**config.mk**
```make
export PLATFORM = ihp-sg13g2
export DESIGN_NAME = multicycle_control_unit
export DESIGN_NICKNAME = d
export VERILOG_FILES = /design/src/rtl/mcu_pkg.sv /design/src/rtl/alu_decoder.sv /design/src/rtl/multicycle_control_unit.sv
export SDC_FILE = /design/constraint.sdc
export NUM_CORES = 1
export LEC_CHECK = 0
export BUFFER_PORTS_ARGS = -buffer_cell sg13g2_buf_2
export CAP_MARGIN = 15
export CORE_ASPECT_RATIO = 1.1
export CORE_MARGIN = 25
export CORE_UTILIZATION = 31
export CTS_CLUSTER_SIZE = 6
export DETAILED_ROUTE_END_ITERATION = 16
export GPL_ROUTABILITY_DRIVEN = 1
export HOLD_SLACK_MARGIN = 0.12
export PLACE_DENSITY = 0.51
export SYNTH_ARGS = -nofsm -noshare
export SYNTH_HDL_FRONTEND = slang
export SYNTH_HIERARCHICAL = 1
export SYNTH_SLANG_ARGS = --single-unit
```
**constraint.sdc**
```tcl
create_clock -name clk -period 2.19 [get_ports clk]
set_input_delay 0.5475 -clock clk [delete_from_list [all_inputs] [get_ports clk]]
set_output_delay 0.5475 -clock clk [all_outputs]
set_load 0.02 [all_outputs]
```
**src/rtl/mcu_pkg.sv**
```systemverilog
// Shared encodings for the multi-cycle RV32I control unit: FSM states, opcodes,
// ALU/immediate encodings and datapath mux selects.
package mcu_pkg;

    localparam logic [3:0] ST_FETCH    = 4'd0;
    localparam logic [3:0] ST_DECODE   = 4'd1;
    localparam logic [3:0] ST_MEMADR   = 4'd2;
    localparam logic [3:0] ST_MEMREAD  = 4'd3;
    localparam logic [3:0] ST_MEMWB    = 4'd4;
    localparam logic [3:0] ST_MEMWRITE = 4'd5;
    localparam logic [3:0] ST_EXECR    = 4'd6;
    localparam logic [3:0] ST_EXECI    = 4'd7;
    localparam logic [3:0] ST_ALUWB    = 4'd8;
    localparam logic [3:0] ST_JAL      = 4'd9;
    localparam logic [3:0] ST_BRANCH   = 4'd10;
    localparam logic [3:0] ST_TRAP     = 4'd11;

    typedef enum logic [3:0] {
        S_FETCH    = ST_FETCH,
        S_DECODE   = ST_DECODE,
        S_MEMADR   = ST_MEMADR,
        S_MEMREAD  = ST_MEMREAD,
        S_MEMWB    = ST_MEMWB,
        S_MEMWRITE = ST_MEMWRITE,
        S_EXECR    = ST_EXECR,
        S_EXECI    = ST_EXECI,
        S_ALUWB    = ST_ALUWB,
        S_JAL      = ST_JAL,
        S_BRANCH   = ST_BRANCH,
        S_TRAP     = ST_TRAP
    } state_t;

    localparam logic [6:0] OP_LOAD  = 7'b0000011;
    localparam logic [6:0] OP_STORE = 7'b0100011;
    localparam logic [6:0] OP_R     = 7'b0110011;
    localparam logic [6:0] OP_I     = 7'b0010011;
    localparam logic [6:0] OP_BR    = 7'b1100011;
    localparam logic [6:0] OP_JAL   = 7'b1101111;
    localparam logic [6:0] OP_LUI   = 7'b0110111;

    localparam logic [2:0] ALU_ADD = 3'b000;
    localparam logic [2:0] ALU_SUB = 3'b001;
    localparam logic [2:0] ALU_AND = 3'b010;
    localparam logic [2:0] ALU_OR  = 3'b011;
    localparam logic [2:0] ALU_SLT = 3'b101;

    localparam logic [2:0] IMM_I = 3'b000;
    localparam logic [2:0] IMM_S = 3'b001;
    localparam logic [2:0] IMM_B = 3'b010;
    localparam logic [2:0] IMM_J = 3'b011;
    localparam logic [2:0] IMM_U = 3'b100;

    localparam logic       ADR_PC     = 1'b0;
    localparam logic       ADR_ALUOUT = 1'b1;

    localparam logic [1:0] SRC_A_PC    = 2'b00;
    localparam logic [1:0] SRC_A_OLDPC = 2'b01;
    localparam logic [1:0] SRC_A_RS1   = 2'b10;
    localparam logic [1:0] SRC_A_ZERO  = 2'b11;

    localparam logic [1:0] SRC_B_RS2  = 2'b00;
    localparam logic [1:0] SRC_B_IMM  = 2'b01;
    localparam logic [1:0] SRC_B_FOUR = 2'b10;

    localparam logic [1:0] RES_ALUOUT = 2'b00;
    localparam logic [1:0] RES_RDATA  = 2'b01;
    localparam logic [1:0] RES_ALU    = 2'b10;

    function automatic logic [2:0] imm_src_of(input logic [6:0] opcode);
        case (opcode)
            OP_LOAD, OP_I: imm_src_of = IMM_I;
            OP_STORE:      imm_src_of = IMM_S;
            OP_BR:         imm_src_of = IMM_B;
            OP_JAL:        imm_src_of = IMM_J;
            OP_LUI:        imm_src_of = IMM_U;
            default:       imm_src_of = IMM_I;
        endcase
    endfunction

endpackage

```
**src/rtl/alu_decoder.sv**
```systemverilog
// ALU operation decode from {funct3, funct7[5]}; I-type ops ignore funct7[5]
// because that bit belongs to the immediate there.
module alu_decoder
    import mcu_pkg::*;
(
    input  logic [2:0] funct3,
    input  logic       funct7_5,
    input  logic       is_r,
    output logic [2:0] alu_ctrl
);

    logic [3:0] key;

    always_comb begin
        key = {funct3, funct7_5 & is_r};
        case (key)
            4'b0000: alu_ctrl = ALU_ADD;
            4'b0001: alu_ctrl = ALU_SUB;
            4'b1110: alu_ctrl = ALU_AND;
            4'b1100: alu_ctrl = ALU_OR;
            4'b0100: alu_ctrl = ALU_SLT;
            default: alu_ctrl = ALU_ADD;
        endcase
    end

endmodule

```
**src/rtl/multicycle_control_unit.sv**
```systemverilog
// Moore-sequenced control for a multi-cycle RV32I subset core sharing one memory
// port and one ALU; adds memory handshake, illegal-instruction trap and instret.
module multicycle_control_unit
    import mcu_pkg::*;
#(
    parameter int ALU_CTRL_W = 3,
    parameter int CNT_W      = 32
) (
    input  logic                  clk,
    input  logic                  rst,
    input  logic [31:0]           instr,
    input  logic                  zero,
    input  logic                  mem_ready,
    output logic                  mem_req,
    output logic                  mem_write,
    output logic                  adr_src,
    output logic                  ir_write,
    output logic                  pc_write,
    output logic                  reg_write,
    output logic [1:0]            alu_src_a,
    output logic [1:0]            alu_src_b,
    output logic [ALU_CTRL_W-1:0] alu_ctrl,
    output logic [2:0]            imm_src,
    output logic [1:0]            result_src,
    output logic                  illegal_instr,
    output logic                  retire,
    output logic [CNT_W-1:0]      instret
);

    state_t           state_reg;
    state_t           state_next;
    state_t           cur_state;
    logic [CNT_W-1:0] instret_reg;
    logic             illegal_reg;

    logic [6:0] opcode;
    logic [2:0] funct3;
    logic [2:0] dec_ctrl;
    logic [2:0] alu_ctrl_raw;
    logic       is_r;
    logic       mem_req_raw, mem_write_raw, ir_write_raw, pc_write_raw;
    logic       reg_write_raw, retire_raw;
    logic       unused_instr_bits;

    assign opcode            = instr[6:0];
    assign funct3            = instr[14:12];
    assign unused_instr_bits = ^{instr[31], instr[29:15], instr[11:7]};

    // While reset is held the outputs already show FETCH, so a reset mid-access
    // releases the memory port in the same cycle.
    assign cur_state = rst ? S_FETCH : state_reg;
    assign is_r      = (cur_state == S_EXECR);

    alu_decoder u_alu_decoder (
        .funct3   (funct3),
        .funct7_5 (instr[30]),
        .is_r     (is_r),
        .alu_ctrl (dec_ctrl)
    );

    always_comb begin
        state_next    = cur_state;
        mem_req_raw   = 1'b0;
        mem_write_raw = 1'b0;
        ir_write_raw  = 1'b0;
        pc_write_raw  = 1'b0;
        reg_write_raw = 1'b0;
        retire_raw    = 1'b0;
        adr_src       = ADR_PC;
        alu_src_a     = SRC_A_PC;
        alu_src_b     = SRC_B_RS2;
        alu_ctrl_raw  = ALU_ADD;
        result_src    = RES_ALUOUT;

        case (cur_state)
            S_FETCH: begin
                mem_req_raw = 1'b1;
                alu_src_b   = SRC_B_FOUR;
                result_src  = RES_ALU;
                if (mem_ready) begin
                    ir_write_raw = 1'b1;
                    pc_write_raw = 1'b1;
                    state_next   = S_DECODE;
                end
            end
            S_DECODE: begin
                alu_src_a = SRC_A_OLDPC;
                alu_src_b = SRC_B_IMM;
                case (opcode)
                    OP_LOAD, OP_STORE: state_next = S_MEMADR;
                    OP_R:              state_next = S_EXECR;
                    OP_I, OP_LUI:      state_next = S_EXECI;
                    OP_BR:             state_next = S_BRANCH;
                    OP_JAL:            state_next = S_JAL;
                    default:           state_next = S_TRAP;
                endcase
            end
            S_MEMADR: begin
                alu_src_a  = SRC_A_RS1;
                alu_src_b  = SRC_B_IMM;
                state_next = (opcode == OP_LOAD) ? S_MEMREAD : S_MEMWRITE;
            end
            S_MEMREAD: begin
                mem_req_raw = 1'b1;
                adr_src     = ADR_ALUOUT;
                if (mem_ready) state_next = S_MEMWB;
            end
            S_MEMWB: begin
                reg_write_raw = 1'b1;
                result_src    = RES_RDATA;
                retire_raw    = 1'b1;
                state_next    = S_FETCH;
            end
            S_MEMWRITE: begin
                mem_req_raw   = 1'b1;
                mem_write_raw = 1'b1;
                adr_src       = ADR_ALUOUT;
                if (mem_ready) begin
                    retire_raw = 1'b1;
                    state_next = S_FETCH;
                end
            end
            S_EXECR: begin
                alu_src_a    = SRC_A_RS1;
                alu_src_b    = SRC_B_RS2;
                alu_ctrl_raw = dec_ctrl;
                state_next   = S_ALUWB;
            end
            S_EXECI: begin
                alu_src_b = SRC_B_IMM;
                // lui is computed as 0 + U-immediate through the same path
                if (opcode == OP_LUI) begin
                    alu_src_a    = SRC_A_ZERO;
                    alu_ctrl_raw = ALU_ADD;
                end else begin
                    alu_src_a    = SRC_A_RS1;
                    alu_ctrl_raw = dec_ctrl;
                end
                state_next = S_ALUWB;
            end
            S_ALUWB: begin
                reg_write_raw = 1'b1;
                result_src    = RES_ALUOUT;
                retire_raw    = 1'b1;
                state_next    = S_FETCH;
            end
            S_JAL: begin
                alu_src_a    = SRC_A_OLDPC;
                alu_src_b    = SRC_B_FOUR;
                result_src   = RES_ALUOUT;
                pc_write_raw = 1'b1;
                state_next   = S_ALUWB;
            end
            S_BRANCH: begin
                alu_src_a    = SRC_A_RS1;
                alu_src_b    = SRC_B_RS2;
                alu_ctrl_raw = ALU_SUB;
                result_src   = RES_ALUOUT;
                case (funct3)
                    3'b000: begin
                        pc_write_raw = zero;
                        retire_raw   = 1'b1;
                        state_next   = S_FETCH;
                    end
                    3'b001: begin
                        pc_write_raw = ~zero;
                        retire_raw   = 1'b1;
                        state_next   = S_FETCH;
                    end
                    default: state_next = S_TRAP;
                endcase
            end
            S_TRAP:  state_next = S_TRAP;
            default: state_next = S_FETCH;
        endcase
    end

    always_ff @(posedge clk) begin
        if (rst) begin
            state_reg   <= S_FETCH;
            instret_reg <= '0;
            illegal_reg <= 1'b0;
        end else begin
            state_reg <= state_next;
            if (retire_raw) instret_reg <= instret_reg + CNT_W'(1);
            if (state_reg == S_TRAP) illegal_reg <= 1'b1;
        end
    end

    assign mem_req       = mem_req_raw   & ~rst;
    assign mem_write     = mem_write_raw & ~rst;
    assign ir_write      = ir_write_raw  & ~rst;
    assign pc_write      = pc_write_raw  & ~rst;
    assign reg_write     = reg_write_raw & ~rst;
    assign retire        = retire_raw    & ~rst;
    assign alu_ctrl      = ALU_CTRL_W'(alu_ctrl_raw);
    assign imm_src       = imm_src_of(opcode);
    assign illegal_instr = illegal_reg;
    assign instret       = instret_reg;

endmodule

```
**ihp-sg13g2_excerpts/config.mk**
```make
# Some lines of ihp-sg13g2/config.mk
# A value set with ?= is a default, which the design's own settings replace.
export DONT_USE_CELLS += \
sg13g2_lgcp_1 \
sg13g2_sighold \
sg13g2_slgcp_1 \
sg13g2_dfrbp_2
export IO_PLACER_V ?= Metal2
export IO_PLACER_H ?= Metal3
export CORE_MARGIN ?= 17.5
export PLACE_DENSITY ?= 0.65
export MIN_ROUTING_LAYER    ?= Metal2
export MAX_ROUTING_LAYER    ?= Metal5
```
**ihp-sg13g2_excerpts/tech.lef**
```lef
# Some lines of ihp-sg13g2/lef/sg13g2_tech.lef
LAYER Metal1
  TYPE ROUTING ;
  DIRECTION HORIZONTAL ;
  PITCH 0.42 ;
  WIDTH 0.16 ;
END Metal1
LAYER Metal2
  TYPE ROUTING ;
  DIRECTION VERTICAL ;
  PITCH 0.48 ;
  WIDTH 0.20 ;
END Metal2
LAYER Metal3
  TYPE ROUTING ;
  DIRECTION HORIZONTAL ;
  PITCH 0.42 ;
  WIDTH 0.20 ;
END Metal3
LAYER Metal4
  TYPE ROUTING ;
  DIRECTION VERTICAL ;
  PITCH 0.48 ;
  WIDTH 0.20 ;
END Metal4
LAYER Metal5
  TYPE ROUTING ;
  DIRECTION HORIZONTAL ;
  PITCH 0.42 ;
  WIDTH 0.20 ;
END Metal5
# Some lines of ihp-sg13g2/lef/sg13g2_stdcell.lef
SITE CoreSite
  CLASS CORE ;
  SIZE 0.48 BY 3.78 ;
END CoreSite
```
**ihp-sg13g2_excerpts/setRC.tcl**
```tcl
# Some lines of ihp-sg13g2/setRC.tcl
# Resistance in kohm and capacitance in pF, per um of wire. Final timing uses extracted values instead.
set_layer_rc -layer Metal2 -resistance 2.53519E-03 -capacitance 1.69121E-04
set_layer_rc -layer Metal3 -resistance 1.54329E-03 -capacitance 1.82832E-04
set_layer_rc -layer Metal4 -resistance 6.31424E-04 -capacitance 1.66454E-04
set_layer_rc -layer Metal5 -resistance 6.84051E-04 -capacitance 8.57431E-05
set_wire_rc -signal -resistance 2.07259E-03 -capacitance 1.73072E-04
set_wire_rc -clock -resistance 2.48603E-03 -capacitance 1.44812E-04
```
**ihp-sg13g2_excerpts/cells.lib**
```liberty
/* An excerpt, not the whole library; the values are those that the flow read. It holds, for a
   selection of cell families, the type with the most total area after synthesis (run 1). Some cells
   of the worst setup path after layout (run 1) are included. Some of that path's arcs have their
   delay table, with only the index points near the path's slews and loads. Further tables are
   examples, with their first few index points only. Other cells, attributes and tables are omitted.
   */
/* ihp-sg13g2/lib/sg13g2_stdcell_typ_1p20V_25C.lib */
library (sg13g2_stdcell_typ_1p20V_25C) {
  delay_model : table_lookup;
  capacitive_load_unit (1,pf);
  leakage_power_unit : "1pW";
  time_unit : "1ns";
  voltage_unit : "1V";
  nom_temperature : 25;
  nom_voltage : 1.2;
  operating_conditions (sg13g2_stdcell_typ_1p20V_25C) {
    process : 1;
    temperature : 25;
    voltage : 1.2;
  }
  lu_table_template (TIMING_DELAY_7x7ds1) {
    variable_1 : input_net_transition;
    variable_2 : total_output_net_capacitance;
  }
  power_lut_template (passive_POWER_7x1ds1) {
    variable_1 : input_transition_time;
  }
  cell (sg13g2_a21oi_1) {
    area : 9.072;
    pin (Y) {
      direction : "output";
      function : "!((A1*A2)+B1)";
      timing () {
        related_pin : "A2";
        timing_sense : negative_unate;
        timing_type : combinational;
        cell_fall (TIMING_DELAY_7x7ds1) {
          index_1 ("0.174, 0.3294, 0.6408");
          index_2 ("0.001, 0.0234, 0.039");
          values ( \
            "0.0914559, 0.207923, 0.275062", \
            "0.117786, 0.261257, 0.336195", \
            "0.153592, 0.344823, 0.436272" \
          );
        }
      }
    }
    pin (A1) {
      direction : "input";
      capacitance : 0.00301392;
      rise_capacitance : 0.00298592;
      fall_capacitance : 0.00304192;
    }
    pin (A2) {
      direction : "input";
      capacitance : 0.00304949;
      rise_capacitance : 0.00309582;
      fall_capacitance : 0.00300316;
    }
    pin (B1) {
      direction : "input";
      capacitance : 0.00287829;
      rise_capacitance : 0.0029488;
      fall_capacitance : 0.00280779;
    }
  }
  cell (sg13g2_buf_2) {
    area : 9.072;
    pin (X) {
      direction : "output";
      function : "A";
      timing () {
        related_pin : "A";
        timing_sense : positive_unate;
        timing_type : combinational;
        cell_fall (TIMING_DELAY_7x7ds1) {
          index_1 ("0.0186, 0.0966");
          index_2 ("0.001, 0.0468");
          values ( \
            "0.0610477, 0.122568", \
            "0.0973287, 0.160149" \
          );
        }
      }
    }
    pin (A) {
      direction : "input";
      capacitance : 0.00261926;
      rise_capacitance : 0.002663;
      fall_capacitance : 0.00257552;
    }
  }
  cell (sg13g2_dfrbpq_1) {
    area : 48.9888;
    cell_leakage_power : 510.516;
    pin (Q) {
      direction : "output";
      function : "IQ";
    }
    pin (CLK) {
      direction : "input";
      capacitance : 0.00276968;
      rise_capacitance : 0.00296935;
      fall_capacitance : 0.00253673;
      internal_power () {
        rise_power (passive_POWER_7x1ds1) {
          index_1 ("0.0186, 0.0966");
          values ( \
            "0.0110468, 0.0106605" \
          );
        }
      }
    }
    pin (D) {
      direction : "input";
      capacitance : 0.00141962;
      rise_capacitance : 0.00140953;
      fall_capacitance : 0.00142972;
    }
    pin (RESET_B) {
      direction : "input";
      capacitance : 0.00508666;
      rise_capacitance : 0.00509659;
      fall_capacitance : 0.00507838;
    }
    ff (IQ,IQN) {
      clear : "RESET_B'";
      clocked_on : "CLK";
      next_state : "D";
    }
  }
  cell (sg13g2_mux2_1) {
    area : 18.144;
    cell_leakage_power : 246.339;
    pin (X) {
      direction : "output";
      function : "(!S*A0)+(S*A1)";
    }
    pin (A0) {
      direction : "input";
      capacitance : 0.00278055;
      rise_capacitance : 0.00282301;
      fall_capacitance : 0.00273808;
    }
    pin (A1) {
      direction : "input";
      capacitance : 0.00288461;
      rise_capacitance : 0.0029269;
      fall_capacitance : 0.00284232;
    }
    pin (S) {
      direction : "input";
      capacitance : 0.00505031;
      rise_capacitance : 0.00509659;
      fall_capacitance : 0.00500403;
    }
  }
  cell (sg13g2_nand3b_1) {
    area : 12.7008;
    pin (Y) {
      direction : "output";
      function : "!(!A_N*B*C)";
      timing () {
        related_pin : "A_N";
        timing_sense : positive_unate;
        timing_type : combinational;
        cell_fall (TIMING_DELAY_7x7ds1) {
          index_1 ("0.0186, 0.0966, 0.174");
          index_2 ("0.001, 0.0234, 0.039");
          values ( \
            "0.0761481, 0.214057, 0.307378", \
            "0.107709, 0.245637, 0.339225", \
            "0.127132, 0.265134, 0.35891" \
          );
        }
      }
    }
    pin (A_N) {
      direction : "input";
      capacitance : 0.00222256;
      rise_capacitance : 0.00225252;
      fall_capacitance : 0.00219259;
    }
    pin (B) {
      direction : "input";
      capacitance : 0.00297309;
      rise_capacitance : 0.00307879;
      fall_capacitance : 0.00286738;
    }
    pin (C) {
      direction : "input";
      capacitance : 0.00298984;
      rise_capacitance : 0.00311115;
      fall_capacitance : 0.00286853;
    }
  }
  cell (sg13g2_nor2_1) {
    area : 7.2576;
    cell_leakage_power : 82.9235;
    pin (Y) {
      direction : "output";
      function : "!(A+B)";
    }
    pin (A) {
      direction : "input";
      capacitance : 0.00304068;
      rise_capacitance : 0.00301218;
      fall_capacitance : 0.00306918;
    }
    pin (B) {
      direction : "input";
      capacitance : 0.00291906;
      rise_capacitance : 0.00299277;
      fall_capacitance : 0.00284534;
    }
  }
  cell (sg13g2_nor4_1) {
    area : 10.8864;
    pin (Y) {
      direction : "output";
      function : "!(A+B+C+D)";
      timing () {
        related_pin : "C";
        timing_sense : negative_unate;
        timing_type : combinational;
        cell_rise (TIMING_DELAY_7x7ds1) {
          index_1 ("0.0966, 0.174, 0.3294");
          index_2 ("0.001, 0.0234, 0.039");
          values ( \
            "0.121566, 0.390387, 0.574334", \
            "0.138547, 0.414868, 0.598958", \
            "0.163263, 0.464243, 0.65016" \
          );
        }
      }
    }
    pin (A) {
      direction : "input";
      capacitance : 0.00298675;
      rise_capacitance : 0.0029524;
      fall_capacitance : 0.00302109;
    }
    pin (B) {
      direction : "input";
      capacitance : 0.003003;
      rise_capacitance : 0.00299387;
      fall_capacitance : 0.00301212;
    }
    pin (C) {
      direction : "input";
      capacitance : 0.00297233;
      rise_capacitance : 0.00298617;
      fall_capacitance : 0.00295848;
    }
    pin (D) {
      direction : "input";
      capacitance : 0.00283259;
      rise_capacitance : 0.00292446;
      fall_capacitance : 0.00274073;
    }
  }
}
```
* Use of the excerpt's cells after synthesis (run 1) *
cells by type
  cell              number  total area (sq um)
  dfrbpq_1          37      1812.6
  mux2_1            23      417.3
  nor2_1            36      261.3
  a21oi_1           22      199.6
  nor4_1            7       76.2
  nand3b_1          4       50.8
  buf_2             3       27.2
  other types (25)  197     1810.7
  all cells         329     4655.6

* Worst setup path after layout (run 1), arc by arc *
With extracted wires. A load is pins plus wire; the timer also models wire resistance, so a delay can differ from the table's value at that load.

start of the path
  kind = input-to-output
  arrival at the input port = 0.5475 ns

arc by arc
  cell      arc       edge in and out  input wire delay (ns)  input transition (ns)  fanout  load capacitance (pF)  arc delay (ns)  arrival at the output (ns)
  buf_2     A -> X    fall -> fall     0.0001                 0.0003                 3       0.0099                 0.0644          0.6120
  nand3b_1  A_N -> Y  fall -> fall     0.0001                 0.0271                 4       0.0153                 0.1676          0.7797
  nor4_1    C -> Y    fall -> rise     0.0001                 0.1472                 3       0.0146                 0.2982          1.0780
  a21oi_1   A2 -> Y   rise -> fall     0.0002                 0.2960                 3       0.0125                 0.1826          1.2608
  nand2_1   B -> Y    fall -> rise     0.0001                 0.1209                 1       0.0040                 0.0683          1.3293
  nand2_1   B -> Y    rise -> fall     0.0000                 0.0486                 1       0.0044                 0.0595          1.3888
  buf_2     A -> X    fall -> fall     0.0000                 0.0419                 1       0.0229                 0.1013          1.4902

end of the path
  arrival time = 1.4905 ns
  required time = 1.6425 ns
  slack = 0.1520 ns

==> results of run 1 <==
## critical path, delay by kind of cell
kind,cells,cell delay (ns)
AO/OA/AOI/OAI,1,0.18
buffers and inverters,2,0.16
AND/OR/NAND/NOR,4,0.60
## cell families after synthesis
family | synth area share (%)
muxes | 8.96
DFF | 38.9
AOI/OAI and AO/OA | 10.3
other | 0.156
xor gates and xnor gates | 0.624
and+or+nand+nor | 34.8
buffers and inverters | 6.24
## layer usage
metal   vias up  share of wire, %  wire length (um)
Metal5        -                 0                 0
Metal4        0              0.56                57
Metal2     1038                53              5430
Metal3       15                47              4770
Metal1     1368                 -                 -
## synthesized netlist by cell type, drive strengths merged (5+ instances only)
master / n / area share [%]
nand4: 15 / 3.5
nand2b: 10 / 1.9
nor2b: 27 / 5.3
and4: 5 / 1.6
nor4: 8 / 2.1
nor3: 7 / 1.5
a21oi: 23 / 4.6
mux2: 23 / 9.0
o21ai: 13 / 2.5
a21o: 8 / 2.2
nor2: 36 / 5.6
nand3: 24 / 4.7
and2: 13 / 2.5
buf: 21 / 3.5
dfrbpq: 37 / 39
and3: 5 / 1.4
inv: 23 / 2.7
nand2: 14 / 2.3
## metrics by stage
step	power, mW	setup WS, ns	area, um2
after floorplan	1.11	0.157	4920
after global placement	1.19	0.139	5560
after detailed placement	1.19	0.137	5560
after CTS	1.51	0.137	5700
after global routing	1.57	0.00314	5700
final	1.49	0.152	5700
## layout make-up
type                       count  area, um2  share of cell area [%]
tie                           37        269                    4.71
clock buffer                   9        131                    2.29
timing repair buffer          94        804                    14.1
inverter                      23        125                    2.20
multi-input combinational    247       2550                    44.6
sequential                    37       1810                    31.8
clock inverter                 3       16.3                   0.286
## where the power goes
part           internal, mW  switching [mW]
registers             0.931          0.0102
clock network         0.155           0.160
logic                0.0849           0.150
total                  1.17           0.320
## how the worst max path moves through the flow
stage	endpoint	slack (ns)	cells past startpoint
after global routing	alu_ctrl[0]	0.003	7
after CTS	alu_ctrl[0]	0.14	7
after floorplan	alu_ctrl[0]	0.16	5
after global placement	alu_ctrl[0]	0.14	9
after detailed placement	alu_ctrl[0]	0.14	7
final	alu_ctrl[0]	0.15	7
==> run_results.csv, run 1 <==
group,metric,value,unit
finish,drive_gt1_share,17.8,%
worst_setup_path,max_stage_delay,0.30,ns
worst_hold_path,hp-class,"register to register",
finish,synthToLayoutAreaGrowth,22.5,%
timing,fin_skew,0.00641,ns
worst_setup_path,endpoint_kind,"output pin",
timing,worst_slew_pin_slew,0.351,ns
timing,timing.slew.headroom,86.0,%
timing,setup_viol,0,
worst_setup_path,cp_slowest_cell,"nor4_1",
die,dieArea,29800,um2
finish,instances_no_fill,450,
global_routing,antenna_found_initial,0,
worst_setup_path,crit_start,"instr[3]",
synthesis,syn_inst,329,
drt,routedWlPerCell,22.8,um
finish,nets,485,
worst_hold_path,hold_depth,2,
placed_design,hpwl,8390,um
synthesis,synth_seq_area_share,38.9,%
die,die_h,179,um
finish,layout.cells.most_common,"buf_2",
synthesis,yosys_warnings,4,
worst_setup_path,r2r_cells,9,
drt,drt-total-wl,10300,um
finish,final_cell_mix,"67 x buf_2, 37 x dfrbpq_1, 37 x tiehi",
timing,fin_crit,2.04,ns
global_routing,metal4_usage,0,%
global_routing,grt_remaining_overflow,0,
die,fp.dieW,167,um
die,core-area,14500,um2
die,nWellTaps,0,
worst_setup_path,path_max_fanout,4,
timing,fmax,491,MHz
drt,drtIter0Drc,107,
timing,drv_fanout,0,
clock_network,cts_tree,"built",
synthesis,synth-seq-cells,37,
run_status,status,"finished clean",
finish,fill_cells,964,
clock_network,cts_buffer_depth,2,
clock_network,cts_buffers,9,
die,num_rows,33,
worst_setup_path,crit_chain,"buf_2 -> nand3b_1 -> nor4_1 -> a21oi_1 -> nand2_1 -> nand2_1 -> buf_2",
timing,drv_slew,0,
die,boundaryPins,88,
worst_setup_path,r2r_end,"instret[18]$_SDFFE_PP0P_",
placed_design,port_buffers,66,
synthesis,syn_avg_cell_area,14.2,um2
clock_network,cts.sinks,37,
global_routing,busiest_layer,"Metal2",
timing,rsz0062_at_grt,"no",
clock_network,clock_latency,0.23,ns
placed_design,dp.cells,438,
worst_hold_path,hold_start,"illegal_instr$_SDFFE_PP0P_",
drt,ant_nets,0,
worst_setup_path,path_class,"input pin to output pin",
finish,fin_util,39.4,%
finish,n_antenna_cell,0,
clock_network,clk_pin_slew,0.04,ns
drt,drc,0,
timing,min_period_over_period,93.1,%
power_and_ir_drop,ir_drop,2.32,mV
worst_setup_path,cp-start-kind,"input pin",
worst_hold_path,whs_endpoint,"illegal_instr$_SDFFE_PP0P_",
drt,dr_total_vias,2421,
worst_setup_path,worst_ep_required_time,1.64,ns
global_routing,grt_max_degree,9,
placed_design,finalWeightedCongestion,0.516,
worst_setup_path,cp.arrival,1.49,ns
global_routing,grt_use_total,4.73,%
global_routing,grt_pass1_wl,15900,um
run,drv_cap,0,
clock_network,htree_levels,3,
power_and_ir_drop,leakage,564,nW
drt,firstDrtPassIters,4,
global_routing,gr-usage-metal2,11.4,%
global_routing,use_metal3,7.91,%
timing,hold_viol_final,0,
global_routing,first_global_vias,2523,
clock_network,cts_setup_buffers,0,
timing,finalSetupTns,0,ns
synthesis,synth_area,4660,um2
power_and_ir_drop,power_density,261,nW/um2
timing,holdWs,0.290,ns
worst_setup_path,r2r-start,"state_reg[2]$_SDFF_PP0_",
clock_network,cts-root-buf,"buf_4",
synthesis,synthDistinctLibCells,32,
finish,largest_register_ffs,32,
die,initial_core_util,32.1,%
clock_network,cts_resized,0,
clock_network,ctsHoldBuffers,0,
drt,routed_via_density,5.38,
worst_setup_path,rrSetupSlack,0.59,ns
synthesis,synth_flop_cell,"dfrbpq_1",
Power figures use the tool's default switching activity.
==> run 2: changes to the inputs <==
--- a/config.mk
+++ b/config.mk
@@ -5,16 +5,16 @@
 export SDC_FILE = /design/constraint.sdc
 export NUM_CORES = 1
 export LEC_CHECK = 0
-export BUFFER_PORTS_ARGS = -buffer_cell sg13g2_buf_2
 export CAP_MARGIN = 15
-export CORE_ASPECT_RATIO = 1.1
+export CORE_ASPECT_RATIO = 1.75
 export CORE_MARGIN = 25
 export CORE_UTILIZATION = 31
 export CTS_CLUSTER_SIZE = 6
 export DETAILED_ROUTE_END_ITERATION = 16
+export DONT_BUFFER_PORTS = 1
 export GPL_ROUTABILITY_DRIVEN = 1
 export HOLD_SLACK_MARGIN = 0.12
-export PLACE_DENSITY = 0.51
+export PLACE_DENSITY = 0.44
 export SYNTH_ARGS = -nofsm -noshare
 export SYNTH_HDL_FRONTEND = slang
 export SYNTH_HIERARCHICAL = 1
==> run 2 against run 1 <==
Against the previous run: first-iteration DRC count is 10% higher; count of clock-buffer cells in the layout is the same; worst hold slack improved by 0.064 ns; critical path type unchanged; largest cell class unchanged; highest routed layer unchanged.
==> run_results.csv, run 2 (same netlist as run 1, synthesis figures left out) <==
group,metric,value,unit
clock_network,htree_levels,3,
timing,rsz0062_at_grt,"no",
die,nWellTaps,0,
clock_network,cts_setup_buffers,0,
drt,drt-total-wl,10300,um
drt,drc,0,
timing,fmax,506,MHz
timing,fin_skew,0.00407,ns
timing,finalSetupTns,0,ns
finish,n_antenna_cell,0,
drt,routedWlPerCell,27.0,um
timing,worst_slew_pin_slew,0.473,ns
placed_design,pre_cts_slack,0.174,ns
worst_setup_path,crit_chain,"nand3b_1 -> nor4_1 -> buf_1 -> a21oi_1 -> nand2_1 -> nand2_1 -> buf_4",
global_routing,antenna_found_initial,0,
clock_network,cts_tree,"built",
worst_setup_path,cp.arrival,1.43,ns
global_routing,grt_remaining_overflow,0,
worst_setup_path,cp_slowest_cell,"nor4_1",
finish,instances_no_fill,380,
drt,dr_total_vias,2293,
global_routing,first_global_vias,2300,
timing,timing.slew.headroom,81.1,%
power_and_ir_drop,power_density,315,nW/um2
placed_design,port_buffers,0,
die,num_rows,42,
run,drv_cap,0,
global_routing,grt_use_total,4.87,%
timing,fin_crit,1.98,ns
run_status,status,"finished clean",
finish,nets,415,
timing,drv_slew,0,
clock_network,ctsHoldBuffers,0,
die,boundaryPins,88,
drt,firstDrtPassIters,4,
drt,drtIter0Drc,118,
drt,routed_via_density,6.03,
worst_setup_path,path_class,"input pin to output pin",
timing,hold_viol_final,0,
placed_design,finalWeightedCongestion,0.521,
finish,fill_cells,981,
die,fp.dieW,143,um
finish,synthToLayoutAreaGrowth,11.3,%
worst_setup_path,path_max_fanout,4,
drt,ant_nets,0,
clock_network,cts_buffer_depth,2,
clock_network,cts_buffers,9,
timing,setup_viol,0,
clock_network,cts_resized,0,
die,initial_core_util,31.8,%
timing,worst_slack,0.213,ns
worst_setup_path,crit_top_cell,"nand2_1",
placed_design,dp.cells,368,
worst_hold_path,hp-class,"register to register",
clock_network,clk_pin_slew,0.03,ns
die,dieArea,30300,um2
die,core-area,14600,um2
worst_setup_path,cp-start-kind,"input pin",
finish,drive_gt1_share,4.21,%
power_and_ir_drop,leakage,603,nW
worst_setup_path,max_stage_delay,0.23,ns
worst_setup_path,worst_ep_required_time,1.64,ns
finish,largest_register_ffs,32,
timing,drv_fanout,0,
timing,min_period_over_period,90.3,%
clock_network,clock_latency,0.17,ns
global_routing,grt_pass1_wl,15800,um
placed_design,hpwl,8220,um
worst_setup_path,endpoint_kind,"output pin",
die,die_h,212,um
global_routing,grt_max_degree,67,
power_and_ir_drop,ir_drop,2.44,mV
finish,final_cell_mix,"37 x dfrbpq_1, 37 x tiehi, 36 x nor2_1",
clock_network,cts-root-buf,"buf_8",
clock_network,cts.sinks,37,
[run 2: changes by cell type in the layout (fill, tap and decap cells not counted)]
cell | before | now
buf_2 | 67 | 1
buf_8 | 0 | 10
buf_4 | 9 | 1
buf_1 | 27 | 21
[run 2: path summary, 6_finish.rpt]
path | depth (start not counted) | from | to | slack (ns)
setup reg to reg | 5 | instret[5]$_SDFFE_PP0P_ | instret[27]$_SDFFE_PP0P_ | 0.50
setup / recovery | 7 | instr[3] | alu_ctrl[0] | 0.21
hold / removal | 2 | illegal_instr$_SDFFE_PP0P_ | illegal_instr$_SDFFE_PP0P_ | 0.35
hold reg to reg | 2 | illegal_instr$_SDFFE_PP0P_ | illegal_instr$_SDFFE_PP0P_ | 0.35
[run 2: worst max-delay path: cells and delay by family]
| family | cells | cell delay, ns |
|---|---|---|
| AO/OA/AOI/OAI | 1 | 0.13 |
| AND/OR/NAND/NOR | 4 | 0.52 |
| buffers and inverters | 2 | 0.23 |
[run 2: per-layer routing]
layer / global-route usage, % / vias to the layer above / wire length [um]
Metal2: 13.1 / 1008 / 5600
Metal5: 0 / - / 0
Metal3: 6.96 / 51 / 4230
Metal1: - / 1234 / -
Metal4: 0.107 / 0 / 438
[run 2: per-stage QoR]
stage                     power [mW]  utilization, %  instance area (um2)  hold slack, ns
after floorplan                 1.11               -                 4920           0.322
after global placement          1.15            33.8                 4950           0.357
after detailed placement        1.15            33.8                 4950           0.361
after CTS                       1.65            35.4                 5180           0.368
after global routing            1.70            35.4                 5180           0.391
final                           1.63            35.4                 5180           0.354
[run 2: final cells by class]
cell class / instances / area [um2] / share of cell area [%]
clock buffers: 9 / 212 / 4.10
inverters: 23 / 125 / 2.42
repair buffers: 24 / 200 / 3.85
flip-flops and latches: 37 / 1810 / 35.0
multi-input cells: 247 / 2550 / 49.1
clock inverters: 3 / 16.3 / 0.315
tie cells: 37 / 269 / 5.18
[run 2: power breakdown]
group	internal, mW	switching [mW]
registers	0.934	0.0142
logic	0.0651	0.128
clock network	0.305	0.185
==> run 3: changes to the inputs <==
--- a/config.mk
+++ b/config.mk
@@ -8,13 +8,13 @@
 export CAP_MARGIN = 15
 export CORE_ASPECT_RATIO = 1.75
 export CORE_MARGIN = 25
-export CORE_UTILIZATION = 31
+export CORE_UTILIZATION = 45
 export CTS_CLUSTER_SIZE = 6
 export DETAILED_ROUTE_END_ITERATION = 16
 export DONT_BUFFER_PORTS = 1
 export GPL_ROUTABILITY_DRIVEN = 1
 export HOLD_SLACK_MARGIN = 0.12
-export PLACE_DENSITY = 0.44
+export PLACE_DENSITY = 0.6
 export SYNTH_ARGS = -nofsm -noshare
 export SYNTH_HDL_FRONTEND = slang
 export SYNTH_HIERARCHICAL = 1
==> run 3 against run 2 <==
Against the previous run: via count grew 1.9%; register-to-register slack better by 0.03 ns; non-clock buffer count is 2 lower; critical path depth grew 1; critical path type unchanged; largest power group unchanged.
==> run_results.csv, run 3 (same netlist as run 1, synthesis figures left out) <==
group,metric,value,unit
run_status,status,"finished clean",
worst_setup_path,cp.arrival,1.37,ns
clock_network,cts-root-buf,"buf_4",
finish,synthToLayoutAreaGrowth,9.20,%
die,dieArea,23400,um2
timing,timing.slew.headroom,81.8,%
timing,finalSetupTns,0,ns
finish,drive_gt1_share,4.23,%
die,nWellTaps,0,
clock_network,clock_latency,0.23,ns
clock_network,clk_pin_slew,0.04,ns
drt,drc,0,
finish,largest_register_ffs,32,
global_routing,first_global_vias,2217,
worst_hold_path,hp-class,"register to register",
timing,min_period_over_period,87.7,%
clock_network,cts.sinks,37,
drt,dr_total_vias,2337,
global_routing,grt_max_degree,67,
global_routing,grt_pass1_wl,15000,um
die,core-area,10100,um2
finish,n_antenna_cell,0,
clock_network,cts_buffers,9,
clock_network,cts_tree,"built",
finish,final_cell_mix,"37 x dfrbpq_1, 37 x tiehi, 36 x nor2_1",
drt,firstDrtPassIters,4,
clock_network,cts_setup_buffers,0,
timing,setup_viol,0,
die,die_h,185,um
die,fp.dieW,127,um
power_and_ir_drop,power_density,285,nW/um2
drt,drt-total-wl,9770,um
die,initial_core_util,46.1,%
clock_network,cts_resized,0,
drt,ant_nets,0,
finish,nets,413,
timing,rsz0062_at_grt,"no",
placed_design,finalWeightedCongestion,0.534,
global_routing,grt_use_total,5.90,%
worst_setup_path,endpoint_kind,"output pin",
timing,fin_crit,1.92,ns
global_routing,grt_remaining_overflow,0,
die,num_rows,35,
power_and_ir_drop,total_power,1.45,mW
placed_design,hpwl,7740,um
placed_design,dpl_cell_area,4940,um2
timing,worst_slew_pin_slew,0.456,ns
clock_network,cts_buffer_depth,2,
worst_setup_path,path_class,"input pin to output pin",
worst_setup_path,r2r_cells,5,
power_and_ir_drop,leakage,324,nW
placed_design,port_buffers,0,
global_routing,antenna_found_initial,0,
timing,fmax,521,MHz
drt,drtIter0Drc,198,
timing,drv_slew,0,
power_and_ir_drop,ir_drop,2.93,mV
timing,fin_skew,0.00726,ns
timing,drv_fanout,0,
drt,routedWlPerCell,25.8,um
die,boundaryPins,88,
clock_network,ctsHoldBuffers,0,
clock_network,htree_levels,3,
drt,routed_via_density,6.18,
worst_setup_path,path_max_fanout,66,
timing,hold_viol_final,0,
worst_hold_path,hold_depth,2,
worst_setup_path,cp-start-kind,"input pin",
finish,fill_cells,627,
worst_setup_path,worst_ep_required_time,1.64,ns
run,drv_cap,0,
finish,final_area,5080,um2
run 3: metal layers:
layer | global-route usage (%) | wire length [um] | vias to the layer above | part of all wire, %
Metal5 | 0 | 12 | - | 0.12
Metal4 | 0.119 | 424 | 3 | 4.3
Metal2 | 16.5 | 5420 | 1059 | 56
Metal1 | - | - | 1223 | -
Metal3 | 7.94 | 3910 | 52 | 40
run 3: report_power, final:
group / total, mW / switching [mW] / internal (mW)
sequential: 0.947 / 0.0163 / 0.931
combinational: 0.189 / 0.126 / 0.0629
clock: 0.311 / 0.157 / 0.155
run 3: worst max-delay path, stage by stage:
cell,delay (ns)
nand2b_1,0.13
nor4_1,0.17
nand2_2,0.10
or3_1,0.15
a21oi_2,0.07
nand2_1,0.05
nand2_1,0.05
buf_4,0.10
run 3: cell type report:
type | instances | area [um2] | share of cell area, %
Multi-Input combinational cell | 247 | 2550 | 50.1
Sequential cell | 37 | 1810 | 35.7
Timing Repair Buffer | 22 | 185 | 3.64
Clock buffer | 9 | 131 | 2.57
Tie cell | 37 | 269 | 5.28
Clock inverter | 3 | 16.3 | 0.321
Inverter | 23 | 125 | 2.46
run 3: worst paths after layout:
kind	from	end	slack [ns]
hold reg to reg	illegal_instr$_SDFFE_PP0P_	illegal_instr$_SDFFE_PP0P_	0.37
hold / removal	illegal_instr$_SDFFE_PP0P_	illegal_instr$_SDFFE_PP0P_	0.37
setup reg to reg	instret[6]$_SDFFE_PP0P_	instret[27]$_SDFFE_PP0P_	0.53
setup / recovery	rst	alu_ctrl[0]	0.27
run 3: per-stage QoR:
step / utilization, % / worst slack [ns] / hold WS, ns / cells
after floorplan: - / 0.157 / 0.322 / 365
after global placement: 48.9 / 0.265 / 0.366 / 366
after detailed placement: 48.9 / 0.259 / 0.366 / 366
after CTS: 50.4 / 0.252 / 0.382 / 378
after global routing: 50.4 / 0.109 / 0.371 / 378
final: 50.4 / 0.269 / 0.374 / 378
